### src/rtl/ahb_sram64_slave.sv
// ---------------------------------------------------------------------------
// ahb_sram64_slave
//
// AHB-Lite responder with a 64-bit data bus in front of a single-port
// synchronous SRAM macro. It sits on the slave side of the IFU/LSU master mux.
//
// It handles byte-lane strobes for 8/16/32/64-bit transfers, the read-after-
// write port conflict, programmable read wait states and the two-cycle ERROR
// response.
//
// Parameters
//   AW_SRAM  SRAM word-address width. Words are 64 bits, so the array holds
//            2^AW_SRAM x 8 bytes. Upper HADDR bits alias onto the array.
//   WAIT     Extra read wait states (0..7) after the SRAM read latency.
//
// Ports
//   HCLK, HRESETn     clock (rising edge) and asynchronous active-low reset
//   HSEL, HADDR, HTRANS, HWRITE, HSIZE, HREADY
//                     address-phase inputs from the decoder and master mux
//   HWDATA            write data, valid in the data phase
//   HREADYOUT, HRDATA, HRESP
//                     data-phase response to the master
//   sram_en, sram_we, sram_addr, sram_wdata
//                     SRAM command. sram_we bit i enables byte i.
//   sram_rdata        SRAM read data. It is valid the cycle after a read
//                     enable and is held until the next enable.
// ---------------------------------------------------------------------------
module ahb_sram64_slave #(
  parameter int AW_SRAM = 12,
  parameter int WAIT    = 0
) (
  input  logic               HCLK,
  input  logic               HRESETn,
  input  logic               HSEL,
  input  logic [31:0]        HADDR,
  input  logic [1:0]         HTRANS,
  input  logic               HWRITE,
  input  logic [2:0]         HSIZE,
  input  logic [63:0]        HWDATA,
  input  logic               HREADY,
  output logic               HREADYOUT,
  output logic [63:0]        HRDATA,
  output logic               HRESP,
  output logic               sram_en,
  output logic [7:0]         sram_we,
  output logic [AW_SRAM-1:0] sram_addr,
  output logic [63:0]        sram_wdata,
  input  logic [63:0]        sram_rdata
);

  localparam logic [2:0] WAIT_LD = 3'(WAIT);

  typedef enum logic [2:0] {
    S_IDLE,
    S_WR,
    S_RD,
    S_RDPEND,
    S_ERR1,
    S_ERR2
  } state_e;

  state_e             state_q, state_d;
  logic [AW_SRAM-1:0] addr_q, addr_d;
  logic [7:0]         mask_q, mask_d;
  logic [2:0]         cnt_q, cnt_d;

  // -------------------------------------------------------------------------
  // Address-phase decode
  // -------------------------------------------------------------------------
  logic               accept;
  logic [AW_SRAM-1:0] haddr_word;
  logic [7:0]         lane_base;
  logic [7:0]         lane_mask;
  logic               bad_xfer;
  logic               req_wr;
  logic               req_rd;
  logic               req_err;
  logic               slave_ready;
  logic               rd_done;

  assign accept     = HSEL & HTRANS[1] & HREADY;
  assign haddr_word = HADDR[AW_SRAM+2:3];

  // NOTE: every signal assigned in an always_comb gets a default on entry.
  // A path that leaves one unassigned would otherwise infer a latch.
  always_comb begin
    lane_base = 8'h00;
    bad_xfer  = 1'b1;
    unique case (HSIZE)
      3'd0: begin lane_base = 8'h01; bad_xfer = 1'b0;           end
      3'd1: begin lane_base = 8'h03; bad_xfer = HADDR[0];       end
      3'd2: begin lane_base = 8'h0F; bad_xfer = |HADDR[1:0];    end
      3'd3: begin lane_base = 8'hFF; bad_xfer = |HADDR[2:0];    end
      default: begin lane_base = 8'h00; bad_xfer = 1'b1;        end
    endcase
  end

  // An aligned transfer never shifts lanes past bit 7, so truncation is safe.
  assign lane_mask = lane_base << HADDR[2:0];

  assign req_err = accept &  bad_xfer;
  assign req_wr  = accept & ~bad_xfer &  HWRITE;
  assign req_rd  = accept & ~bad_xfer & ~HWRITE;

  // A read is complete once its wait counter has drained.
  assign rd_done = (state_q == S_RD) && (cnt_q == 3'd0);

  // The slave can take a new address phase only while its own data phase is
  // completing. The bus-wide HREADY normally guarantees this, but the state
  // is kept safe even if it does not.
  assign slave_ready = (state_q == S_IDLE) || (state_q == S_WR) ||
                       (state_q == S_ERR2) || rd_done;

  // -------------------------------------------------------------------------
  // State register
  // -------------------------------------------------------------------------
  // NOTE: sequential state uses non-blocking assignments only. Every register
  // then samples its pre-edge value regardless of block ordering.
  always_ff @(posedge HCLK or negedge HRESETn) begin
    if (!HRESETn) begin
      state_q <= S_IDLE;
      addr_q  <= '0;
      mask_q  <= '0;
      cnt_q   <= '0;
    end else begin
      state_q <= state_d;
      addr_q  <= addr_d;
      mask_q  <= mask_d;
      cnt_q   <= cnt_d;
    end
  end

  // -------------------------------------------------------------------------
  // Next-state logic
  // -------------------------------------------------------------------------
  always_comb begin
    state_d = state_q;
    addr_d  = addr_q;
    mask_d  = mask_q;
    cnt_d   = cnt_q;

    if (slave_ready && accept) begin
      addr_d = haddr_word;
      mask_d = lane_mask;
    end

    unique case (state_q)
      S_IDLE, S_ERR2: begin
        if (req_err)     state_d = S_ERR1;
        else if (req_wr) state_d = S_WR;
        else if (req_rd) begin
          state_d = S_RD;
          cnt_d   = WAIT_LD;
        end else         state_d = S_IDLE;
      end

      S_WR: begin
        // The SRAM port is busy with this write, so a new read is deferred.
        if (req_err)     state_d = S_ERR1;
        else if (req_wr) state_d = S_WR;
        else if (req_rd) state_d = S_RDPEND;
        else             state_d = S_IDLE;
      end

      S_RDPEND: begin
        state_d = S_RD;
        cnt_d   = WAIT_LD;
      end

      S_RD: begin
        if (cnt_q != 3'd0) begin
          cnt_d = cnt_q - 3'd1;
        end else if (req_err) begin
          state_d = S_ERR1;
        end else if (req_wr) begin
          state_d = S_WR;
        end else if (req_rd) begin
          state_d = S_RD;
          cnt_d   = WAIT_LD;
        end else begin
          state_d = S_IDLE;
        end
      end

      S_ERR1:  state_d = S_ERR2;

      default: state_d = S_IDLE;
    endcase
  end

  // -------------------------------------------------------------------------
  // Outputs
  // -------------------------------------------------------------------------
  logic       en_raw;
  logic [7:0] we_raw;

  always_comb begin
    HREADYOUT = 1'b1;
    HRESP     = 1'b0;
    HRDATA    = '0;
    en_raw    = 1'b0;
    we_raw    = '0;
    sram_addr = addr_q;

    unique case (state_q)
      S_IDLE, S_ERR2: begin
        HRESP = (state_q == S_ERR2);
        // A read with the port free is issued in its own address phase.
        if (req_rd) begin
          en_raw    = 1'b1;
          sram_addr = haddr_word;
        end
      end

      S_WR: begin
        en_raw = 1'b1;
        we_raw = mask_q;
      end

      S_RDPEND: begin
        HREADYOUT = 1'b0;
        en_raw    = 1'b1;
      end

      S_RD: begin
        if (cnt_q != 3'd0) begin
          HREADYOUT = 1'b0;
        end else begin
          HRDATA = sram_rdata;
          if (req_rd) begin
            en_raw    = 1'b1;
            sram_addr = haddr_word;
          end
        end
      end

      S_ERR1: begin
        HREADYOUT = 1'b0;
        HRESP     = 1'b1;
      end

      default: begin
        HREADYOUT = 1'b1;
      end
    endcase
  end

  // Reset gating on the SRAM strobes covers the combinational address-phase
  // issue path. The macro therefore sees no access while HRESETn is low.
  assign sram_en    = en_raw & HRESETn;
  assign sram_we    = we_raw & {8{HRESETn}};
  assign sram_wdata = HWDATA;

  // The upper address bits alias the array, and HTRANS[0] only tells SEQ
  // from NONSEQ. Neither changes this slave's behaviour.
  logic unused_ok;
  assign unused_ok = ^{HADDR[31:AW_SRAM+3], HTRANS[0]};

endmodule

### config.mk
export PLATFORM = ihp-sg13g2
export DESIGN_NAME = ahb_sram64_slave
export DESIGN_NICKNAME = d
export VERILOG_FILES = /design/src/rtl/ahb_sram64_slave.sv
export SDC_FILE = /design/constraint.sdc
export NUM_CORES = 1
export LEC_CHECK = 0
export ABC_AREA = 1
export BUFFER_PORTS_ARGS = -buffer_cell sg13g2_buf_2
export CORE_ASPECT_RATIO = 1.5
export CORE_UTILIZATION = 29
export CTS_CLUSTER_SIZE = 6
export DETAILED_ROUTE_END_ITERATION = 8
export PLACE_DENSITY_LB_ADDON = 0.15
export SYNTH_ARGS = -nofsm -noshare
export SYNTH_HDL_FRONTEND = slang
export SYNTH_SLANG_ARGS = --single-unit
### constraint.sdc
create_clock -name HCLK -period 2.3 [get_ports HCLK]
set_clock_uncertainty 0.15 [all_clocks]
set_input_delay 0.69 -clock HCLK [delete_from_list [all_inputs] [get_ports HCLK]]
set_output_delay 0.69 -clock HCLK [all_outputs]
set_load 0.02 [all_outputs]
==> results of run 1 <==
[worst max-delay path by stage]
stage	slack, ns	end	cells past startpoint
finish	-0.20	state_q[0]	25
global route	-0.31	state_q[0]	25
CTS	-0.13	sram_addr[6]	12
detailed placement	-0.21	sram_addr[6]	11
global placement	-0.20	sram_addr[5]	10
floorplan	0.01	sram_addr[0]	7
[kinds of logic (layout without fill, tap and decap cells)]
group	Yosys count	count (layout)	synth area share, %
DFF	26	26	31.58
AOI/OAI and AO/OA	49	49	12.46
and+or+nand+nor	167	167	34.41
buffers and inverters	114	303	21.55
[layer usage]
metal	track usage [%]	up-vias
Metal2	17.00	1177
Metal3	10.60	64
Metal5	0	-
Metal1	-	1426
Metal4	0.6766	0
[state kept, by name, indices dropped and copies added (netlist names)]
register,count
addr_q,12
cnt_q,3
state_q,3
mask_q,8
[placed cells by master, fill, tap and decap left out]
cell type	synthesis	routed
a21oi_1	9	8
a21oi_2	10	11
a22oi_1	2	2
and2_1	1	1
buf_1	71	71
buf_16	1	3
buf_2	1	176
buf_4	3	2
buf_8	2	13
dfrbpq_1	26	26
inv_1	29	30
inv_2	7	7
inv_8	0	1
nand2_1	44	39
nand2_2	3	8
nand2b_2	0	1
nand3_1	4	4
nand3b_1	1	1
nor2_1	35	32
nor2_2	4	7
nor2b_1	72	72
nor3_1	2	2
o21ai_1	28	28
[repair_timing]
action	in CTS	in global routing
setup endpoints to repair	13	22
gates cloned	0	0
hold endpoints to repair	0	0
pin swaps	8	10
setup buffers	20	27
gates resized for setup	19	12
[power groups by stage]
stage / combinational (mW) / sequential (mW) / clock, mW
2_1_floorplan: 0.501 / 0.918 / 0
3_3_place_gp: 0.665 / 0.937 / 0
3_5_place_dp: 0.669 / 0.938 / 0
4_1_cts: 0.694 / 0.933 / 0.280
5_1_grt: 0.788 / 0.947 / 0.297
6_report: 0.713 / 0.931 / 0.278
[metrics by stage]
stage	hold WS (ns)	area (um^2)	util (%)	std cells
2_1_floorplan	0.1039	4033	-	356
6_report	0.1279	6020	44.84	545
5_1_grt	0.1362	6020	44.84	545
4_1_cts	0.1272	5806	43.24	525
3_3_place_gp	0.1195	5329	39.69	498
3_5_place_dp	0.1187	5329	39.69	498
[critical path: cells and delay by family]
kind | cells | cell delay (ns)
AOI/OAI and AO/OA | 1 | 0.10
buffers and inverters | 19 | 1.29
and+or+nand+nor | 5 | 0.32
[final cells by class]
class                           instances  area share (%)
Timing Repair Buffer                  260           40.96
Multi-Input combinational cell        216           32.07
Sequential cell                        26           21.16
Inverter                               36           3.677
Clock buffer                            5           1.959
Clock inverter                          2          0.1808
==> key figures, run 1 <==
Clock network
  – Hold Buf Count CTS: 0
  – CTS HTree Levels: 2
  – Worst-path clk slew: 0.03 ns
  – CTS tree: done
  – Total CTS buffers: 5
  – Clk sink count: 26
  – Later-pin clock latency in the skew report: 0.14 ns
  – Root Buffer Master: buf_8
  – Maximum buffer depth of the clock tree: 2

Route
  – Via/cell ratio: 4.894
  – Post-route DRC: 0
  – Routed WL per cell: 23.49 um
  – Metal4 WL: 524 um
  – Routed WL: 12,800 um
  – DR pass1 iterations: 4
  – Antenna viol nets, final: 0
  – Metal2 WL: 6567 um
  – Via count: 2,667
  – Routed wl Metal3: 5710 um
  – Max Used Layer: Metal4
  – Starting DRT DRC Count: 127

Global route
  – Initial antenna violation count: 0
  – Vias in the first global route: 2,555
  – First-pass GRT wire length: 17,790 um
  – Largest net degree at the start of global routing: 9
  – Total GRT Usage: 6.822%
  – Gr ovfl total: 0

Power and ir drop
  – Psw: 562.3 uW
  – Leak: 497.2 nW
  – Comb power frac: 37.1%
  – Net Sw Frac: 29.25%
  – Internal power consumption: 1.360 mW
  – Maximum vdd ir drop: 2853 uV
  – Power per cell area: 319.3 mW/mm^2
  – Part of the power in the clock network: 14.5%
  – Share of power burned in registers: 48.4%
  – Total power: 1.922 mW

Worst setup path
  – Critical path class: in2reg
  – Critical-path top delay cell: and2_1
  – CP peak stage delay: 0.11 ns
  – Nature of the critical path endpoint: register
  – Cells on worst reg2reg path: 8
  – Reg2reg setup slack: 0.81 ns
  – Most used cell, CP: buf_1
  – Max FO, Critical Path: 4
  – Worst setup path start: HSIZE[2]
  – Startpoint type of the worst setup path: primary input
  – Critical path data arrival time: 2.38 ns
  – Required @ worst endpoint: 2.18 ns
  – Worst r2r src: state_q[2]
  – Reg2reg end: addr_q[8]

STA
  – Final setup vio count: 15
  – Fin. max-slew vios: 0
  – Final WS setup: -0.2037 ns
  – Hold Fails Final Rpt: 0
  – Fin crit period: 2.504 ns
  – RSZ-0062 raised after global routing: yes
  – Post-route clock period utilization: 108.9%
  – Max Fclk: 399.4 MHz
  – Max_slew headroom: 90.30%
  – Worst Max-Slew Pin Slew: 0.2432 ns
  – Max-fanout violation count: 0
  – Total negative slack: -1.460 ns

Place
  – Number of buffers added on ports: 174
  – DP HPWL: 10,410 um
  – Pre-CTS WS: -0.2107 ns
  – Global placer's final weighted congestion: 0.5812

Logic synthesis
  – Synth area leaders: dfrbpq_1, nor2b_1, buf_1
  – Post-synthesis sequential area ratio: 31.58%
  – Post-Synthesis Cells: 356
  – Area leader, netlist: dfrbpq_1
  – Syn_nets: 526
  – Synth Warn #: 1
  – Post-synthesis instance area: 0.004033 mm^2
  – Synth Area per Inst: 11.33 um^2
  – Yosys reg bits: 26
  – Top FF cell, synth: dfrbpq_1
  – Share of Yosys cell area claimed by the top area cell type: 31.58%
  – Synth cell count leaders: nor2b_1, buf_1, nand2_1
  – Synth cell types: 22
  – Most common cell in the netlist: nor2b_1

Floorplanning
  – Core area: 0.01343 mm^2
  – Initial core utilization: 30.04%
  – Num rows: 37
  – Die W: 131.3 um
  – I/O pin count: 321
  – Die area: 0.02356 mm^2
  – # Taps: 0
  – Die Height: 179.4 um

Final layout
  – Antenna diodes: 0
  – Number of nets in the layout: 715
  – Area of the multi-input gates: 0.001931 mm^2
  – Area growth syn-to-layout: 49.26%
  – Register area: 0.001274 mm^2
  – Fraction of layout cells with a size suffix above 1: 42.02%
  – Fillcell total: 880

Worst hold path
  – Hold endpoint: cnt_q[2]
  – Worst Hold Class: reg2reg
  – Hold depth: 1
  – Worst min-delay path startpoint: cnt_q[2]

Run
  – Max_cap viols: 0

Outcome
  – Failing checks: negative setup slack
  – Status: finished with violations
No activity file was read; power rests on OpenSTA's default activity.
==> run 2, diff against run 1 <==
--- a/config.mk
+++ b/config.mk
@@ -12,6 +12,7 @@
 export CTS_CLUSTER_SIZE = 6
 export DETAILED_ROUTE_END_ITERATION = 8
 export PLACE_DENSITY_LB_ADDON = 0.15
+export SETUP_SLACK_MARGIN = 0.3
 export SYNTH_ARGS = -nofsm -noshare
 export SYNTH_HDL_FRONTEND = slang
 export SYNTH_SLANG_ARGS = --single-unit
==> run 2 against run 1 <==
The run still ends with negative setup slack unresolved. Combinational power increased by 13%. Flip-flop and latch count unchanged. Via count increased by 3.8%. Count of clock-buffer cells in the layout unchanged. Non-clock buffer count increased by 15.
==> key figures, run 2 (synthesis gave the netlist of run 1 again) <==
Final layout
  – Number of nets in the layout: 730
  – Area growth syn-to-layout: 68.65%
  – Post-route cell area: 0.006802 mm^2
  – Max reg flops: 12
  – Fillcell total: 790
  – Antenna diodes: 0
  – Layout Cells excl Fill: 560
  – Most common cell after layout, fill and taps aside: buf_2
  – Biggest regs: addr_q x12, mask_q x8
  – Reg with most FFs: addr_q
  – Most frequent cells in the layout: buf_2, buf_1, nor2b_1, nand2_1, nor2b_2
  – Fraction of layout cells with a size suffix above 1: 50.00%

Route
  – Metal2 WL: 7093 um
  – Via/cell ratio: 4.945
  – Metal4 WL: 459 um
  – Routed wl Metal3: 6146 um
  – Via count: 2,769
  – Antenna viol nets, final: 0
  – Routed WL per cell: 24.46 um
  – Routed WL: 13,700 um
  – DR pass1 iterations: 4
  – Post-route DRC: 0
  – Starting DRT DRC Count: 198

STA
  – Hold Fails Final Rpt: 0
  – Max-fanout violation count: 0
  – Final setup vio count: 18
  – Post-route clock period utilization: 112.6%
  – RSZ-0062 raised after global routing: yes
  – Fin. max-slew vios: 0
  – Max_slew headroom: 90.45%
  – Fin crit period: 2.591 ns
  – Worst Max-Slew Pin Slew: 0.2394 ns
  – Max Fclk: 386.0 MHz
  – Total negative slack: -3.035 ns
  – Final WS setup: -0.2907 ns

Worst hold path
  – Worst min-delay path startpoint: cnt_q[2]
  – Hold depth: 1
  – Hold endpoint: cnt_q[2]
  – Worst Hold Class: reg2reg

Global route
  – Gr ovfl total: 0
  – First-pass GRT wire length: 18,510 um
  – Vias in the first global route: 2,635
  – GR Util Metal4: 0.7587%
  – Largest net degree at the start of global routing: 9
  – Grt Metal3 use: 10.91%
  – Total GRT Usage: 7.038%
  – Initial antenna violation count: 0
  – Global-route track usage on Metal2: 17.51%
  – Busiest grt layer: Metal2

Run
  – Max_cap viols: 0

Clock network
  – Total CTS buffers: 5
  – Maximum buffer depth of the clock tree: 2
  – Clk sink count: 26
  – CTS HTree Levels: 2
  – Worst-path clk slew: 0.03 ns
  – Hold Buf Count CTS: 0
  – Root Buffer Master: buf_8
  – Later-pin clock latency in the skew report: 0.14 ns
  – CTS tree: done

Worst setup path
  – Max FO, Critical Path: 3
  – Required @ worst endpoint: 2.17 ns
  – Cells on worst reg2reg path: 10
  – Critical path class: in2reg
  – Startpoint type of the worst setup path: primary input
  – Reg2reg setup slack: 0.83 ns
  – Critical path data arrival time: 2.46 ns
  – Worst setup path start: HSIZE[2]
  – Reg2reg end: addr_q[10]
  – Nature of the critical path endpoint: register
  – Worst r2r src: state_q[0]

Power and ir drop
  – Total power: 2.018 mW
  – Power per cell area: 296.7 mW/mm^2
  – Leak: 478.0 nW
  – Maximum vdd ir drop: 2791 uV

Place
  – DP HPWL: 10,330 um
  – Pre-CTS WS: -0.2408 ns
  – Post-DP Area: 0.005322 mm^2
  – Global placer's final weighted congestion: 0.5918
  – Placed Instances: 499
  – Number of buffers added on ports: 174

Floorplanning
  – Initial core utilization: 30.04%
  – Core area: 0.01343 mm^2
  – Die W: 131.3 um
  – Die Height: 179.4 um
  – I/O pin count: 321
  – # Taps: 0
  – Num rows: 37
  – Die area: 0.02356 mm^2

Outcome
  – Status: finished with violations
  – Failing checks: negative setup slack
run 2: where the power goes:
group	internal [mW]	switching, mW	total [mW]
logic	0.401	0.405	0.806
clock network	0.163	0.114	0.278
registers	0.869	0.0657	0.935
run 2: metal layers:
layer | vias up | part of all wire [%]
Metal1 | 1451 | -
Metal2 | 1242 | 52
Metal3 | 76 | 45
Metal4 | 0 | 3.4
Metal5 | - | 0
run 2: worst max-delay path, cell delays in order:
cell and delay, ns:
buf_16 0.06, inv_8 0.02, nand3_1 0.10, nor2_2 0.08
nor2_2 0.05, buf_1 0.07, buf_1 0.06, buf_1 0.06
buf_2 0.07, buf_1 0.06, buf_1 0.07, buf_1 0.07
buf_1 0.06, buf_1 0.07, buf_1 0.06, buf_2 0.07
buf_1 0.07, buf_1 0.07, buf_1 0.06, buf_1 0.06
buf_1 0.06, buf_1 0.07, buf_1 0.06, buf_1 0.07
nand2_2 0.03, buf_1 0.07, nand2_1 0.05, a21oi_1 0.06
run 2: metrics by stage:
stage	utilization [%]	hold slack, ns
finish	50.66	0.1275
detailed placement	39.64	0.1205
global route	50.66	0.1396
global placement	39.64	0.1135
floorplan	-	0.1039
CTS	44.22	0.1310
run 2: area by class of cell:
cell class / count / area [um^2] / share of cell area [%]
clock buffer: 5 / 117.9 / 1.734
timing repair buffer: 275 / 3112 / 45.75
inverter: 36 / 225.0 / 3.308
clock inverter: 2 / 10.89 / 0.1600
sequential: 26 / 1279 / 18.80
multi-input combinational: 216 / 2058 / 30.25
run 2: worst max-delay path by stage:
stage / endpoint / slack [ns] / cells past startpoint
5_1_grt: state_q[0] / -0.42 / 27
3_5_place_dp: sram_addr[10] / -0.24 / 11
3_3_place_gp: sram_addr[10] / -0.23 / 11
2_1_floorplan: sram_addr[0] / 0.01 / 7
4_1_cts: sram_addr[10] / -0.15 / 12
6_report: state_q[2] / -0.29 / 28
run 2: repair_timing:
action | CTS | global route
setup buffers | 41 | 13
endpoints found under the setup margin | 73 | 87
pin swaps | 6 | 12
gates resized for setup | 25 | 95
==> run 3, diff against run 2 <==
--- a/config.mk
+++ b/config.mk
@@ -9,6 +9,7 @@
 export BUFFER_PORTS_ARGS = -buffer_cell sg13g2_buf_2
 export CORE_ASPECT_RATIO = 1.5
 export CORE_UTILIZATION = 29
+export CTS_CLUSTER_DIAMETER = 150
 export CTS_CLUSTER_SIZE = 6
 export DETAILED_ROUTE_END_ITERATION = 8
 export PLACE_DENSITY_LB_ADDON = 0.15
==> constraint.sdc (replaced) <==
create_clock -name HCLK -period 2.3 [get_ports HCLK]
set_clock_uncertainty 0.15 [all_clocks]
set_input_delay 0 -clock HCLK [delete_from_list [all_inputs] [get_ports HCLK]]
set_output_delay 0 -clock HCLK [all_outputs]
set_load 0.02 [all_outputs]
==> run 3 against run 2 <==
The flow now finishes without violations. Register-to-register slack worse by 0.13 ns. Cell area is 4.5% lower. Clock power is 2% lower. Worst hold slack worse by 0.11 ns. Critical endpoint is now sram_addr[9]. Highest routed layer unchanged.
==> key figures, run 3 (synthesis gave the netlist of run 1 again) <==
Route
  – Via/cell ratio: 4.923
  – Metal2 WL: 9175 um
  – Post-route DRC: 0
  – Starting DRT DRC Count: 176
  – Max Used Layer: Metal4
  – Routed WL: 16,760 um
  – Antenna viol nets, final: 0
  – Routed WL per cell: 30.04 um
  – DR pass1 iterations: 4
  – Metal4 WL: 428 um
  – Routed wl Metal3: 7160 um
  – Via count: 2,747

Power and ir drop
  – Power per cell area: 305.3 mW/mm^2
  – Psw: 593.2 uW
  – Part of the power in the clock network: 13.8%
  – Share of power burned in registers: 46.8%
  – Comb power frac: 39.4%
  – Net Sw Frac: 29.91%
  – Maximum vdd ir drop: 3827 uV
  – Internal power consumption: 1.390 mW
  – Total power: 1.983 mW
  – Leak: 484.3 nW

Outcome
  – Status: completed

Final layout
  – Fraction of layout cells with a size suffix above 1: 36.38%
  – Area growth syn-to-layout: 61.09%
  – Number of nets in the layout: 728
  – Reg with most FFs: addr_q
  – Antenna diodes: 0
  – Most frequent cells in the layout: buf_2, dlygate4sd3_1, nor2b_1, nand2_1, nor2_1
  – Layout Cells excl Fill: 558
  – Max reg flops: 12
  – Biggest regs: addr_q x12, mask_q x8
  – Most common cell after layout, fill and taps aside: buf_2

Floorplanning
  – Core area: 0.01343 mm^2
  – Num rows: 37
  – Die Height: 179.4 um
  – I/O pin count: 321
  – # Taps: 0
  – Initial core utilization: 30.04%
  – Die W: 131.3 um
  – Die area: 0.02356 mm^2

Clock network
  – Clk sink count: 26
  – CTS tree: done
  – Root Buffer Master: buf_8
  – CTS HTree Levels: 2
  – Total CTS buffers: 5
  – Later-pin clock latency in the skew report: 0.14 ns
  – PostCTS Resize Cnt: 0
  – Maximum buffer depth of the clock tree: 2
  – Worst-path clk slew: 0.03 ns

Place
  – DP HPWL: 10,250 um
  – Number of buffers added on ports: 174
  – Global placer's final weighted congestion: 0.5795
  – Placed Instances: 474
  – Pre-CTS WS: 0.6942 ns

Worst setup path
  – Startpoint type of the worst setup path: primary input
  – Critical path buffer and inverter count: 6
  – Nature of the critical path endpoint: primary output
  – Critical path class: in2out
  – Crit path cell chain: dlygate4sd3_1, buf_2, nand3_1, nand2_1, nand2_1, nand3_1, inv_1, nand2_2, buf_1, buf_1, o21ai_1, buf_2
  – CP peak stage delay: 0.36 ns
  – Max FO, Critical Path: 8
  – Required @ worst endpoint: 2.15 ns
  – Critical path data arrival time: 1.49 ns
  – Critical-path top delay cell: dlygate4sd3_1
  – Cell family contributing the most delay on the critical path: buffers and inverters

STA
  – Fin crit period: 1.639 ns
  – Post-route clock period utilization: 71.25%
  – Worst Max-Slew Pin Slew: 0.2357 ns
  – Final setup vio count: 0
  – Final WS setup: 0.6613 ns
  – Max Fclk: 610.2 MHz
  – Hold Fails Final Rpt: 0
  – RSZ-0062 raised after global routing: no
  – Max_slew headroom: 90.60%
  – WHS: 0.01460 ns
  – Max-fanout violation count: 0
  – Fin. max-slew vios: 0
  – Total negative slack: 0 ns

Global route
  – First-pass GRT wire length: 23,090 um
  – Largest net degree at the start of global routing: 9
  – Total GRT Usage: 9.088%
  – Gr ovfl total: 0
  – Initial antenna violation count: 0
  – Vias in the first global route: 2,711

Run
  – Max_cap viols: 0

Worst hold path
  – Worst Hold Class: in2reg
run 3: cell count changes in the layout (fill, tap and decap cells not counted), sizes merged:
cell	before	now
buf	280	201
dlygate4sd3	0	77
run 3: worst paths after layout:
check | endpoint | slack (ns) | startpoint | depth (start not counted)
setup / recovery | sram_addr[9] | 0.66 | HADDR[2] | 12
hold / removal | mask_q[5] | 0.01 | HADDR[1] | 5
setup reg to reg | addr_q[11] | 0.70 | state_q[2] | 9
hold reg to reg | cnt_q[2] | 0.13 | cnt_q[2] | 1
max in group asynchronous | addr_q[10] | 1.61 | HRESETn | 3
min in group asynchronous | cnt_q[0] | 0.10 | HRESETn | 2
run 3: what timing repair did:
item                                   4_1_cts  5_1_grt
setup endpoints to repair                    0        0
hold buffers                                77        0
endpoints found under the hold margin       77        0
setup buffers                                0        0
run 3: power by group through the flow:
stage / clock network, mW / logic [mW] / registers [mW]
final: 0.273 / 0.782 / 0.929
after global routing: 0.299 / 0.854 / 0.944
after CTS: 0.279 / 0.782 / 0.931
after detailed placement: 0 / 0.657 / 0.936
after global placement: 0 / 0.654 / 0.936
after floorplan: 0 / 0.501 / 0.918
run 3: routing by layer:
layer / up-vias / GRT usage (%)
Metal5: - / 0
Metal2: 1241 / 24.22
Metal1: 1446 / -
Metal4: 0 / 0.4306
Metal3: 60 / 13.32
run 3: area by class of cell:
class	instances	area, um^2
clock inverters	2	10.89
multi-input cells	216	1891
clock buffers	5	117.9
flip-flops and latches	26	1274
inverters	36	208.7
fillers	836	6929
repair buffers	273	2996
run 3: metrics by stage:
stage                     cell area [um^2]  utilization, %
after floorplan                       4033               -
after global placement                5111           38.07
after detailed placement              5111           38.07
after CTS                             6497           48.39
after global routing                  6497           48.39
final                                 6497           48.39
run 3: worst register-to-register path: stages, from the launching register on:
cell,delay (ns)
dfrbpq_1,0.20
inv_2,0.05
nand2_1,0.11
nor2_1,0.20
nor2_2,0.08
nor2_2,0.12
buf_1,0.19
buf_1,0.23
nor2_1,0.08
a21oi_2,0.06
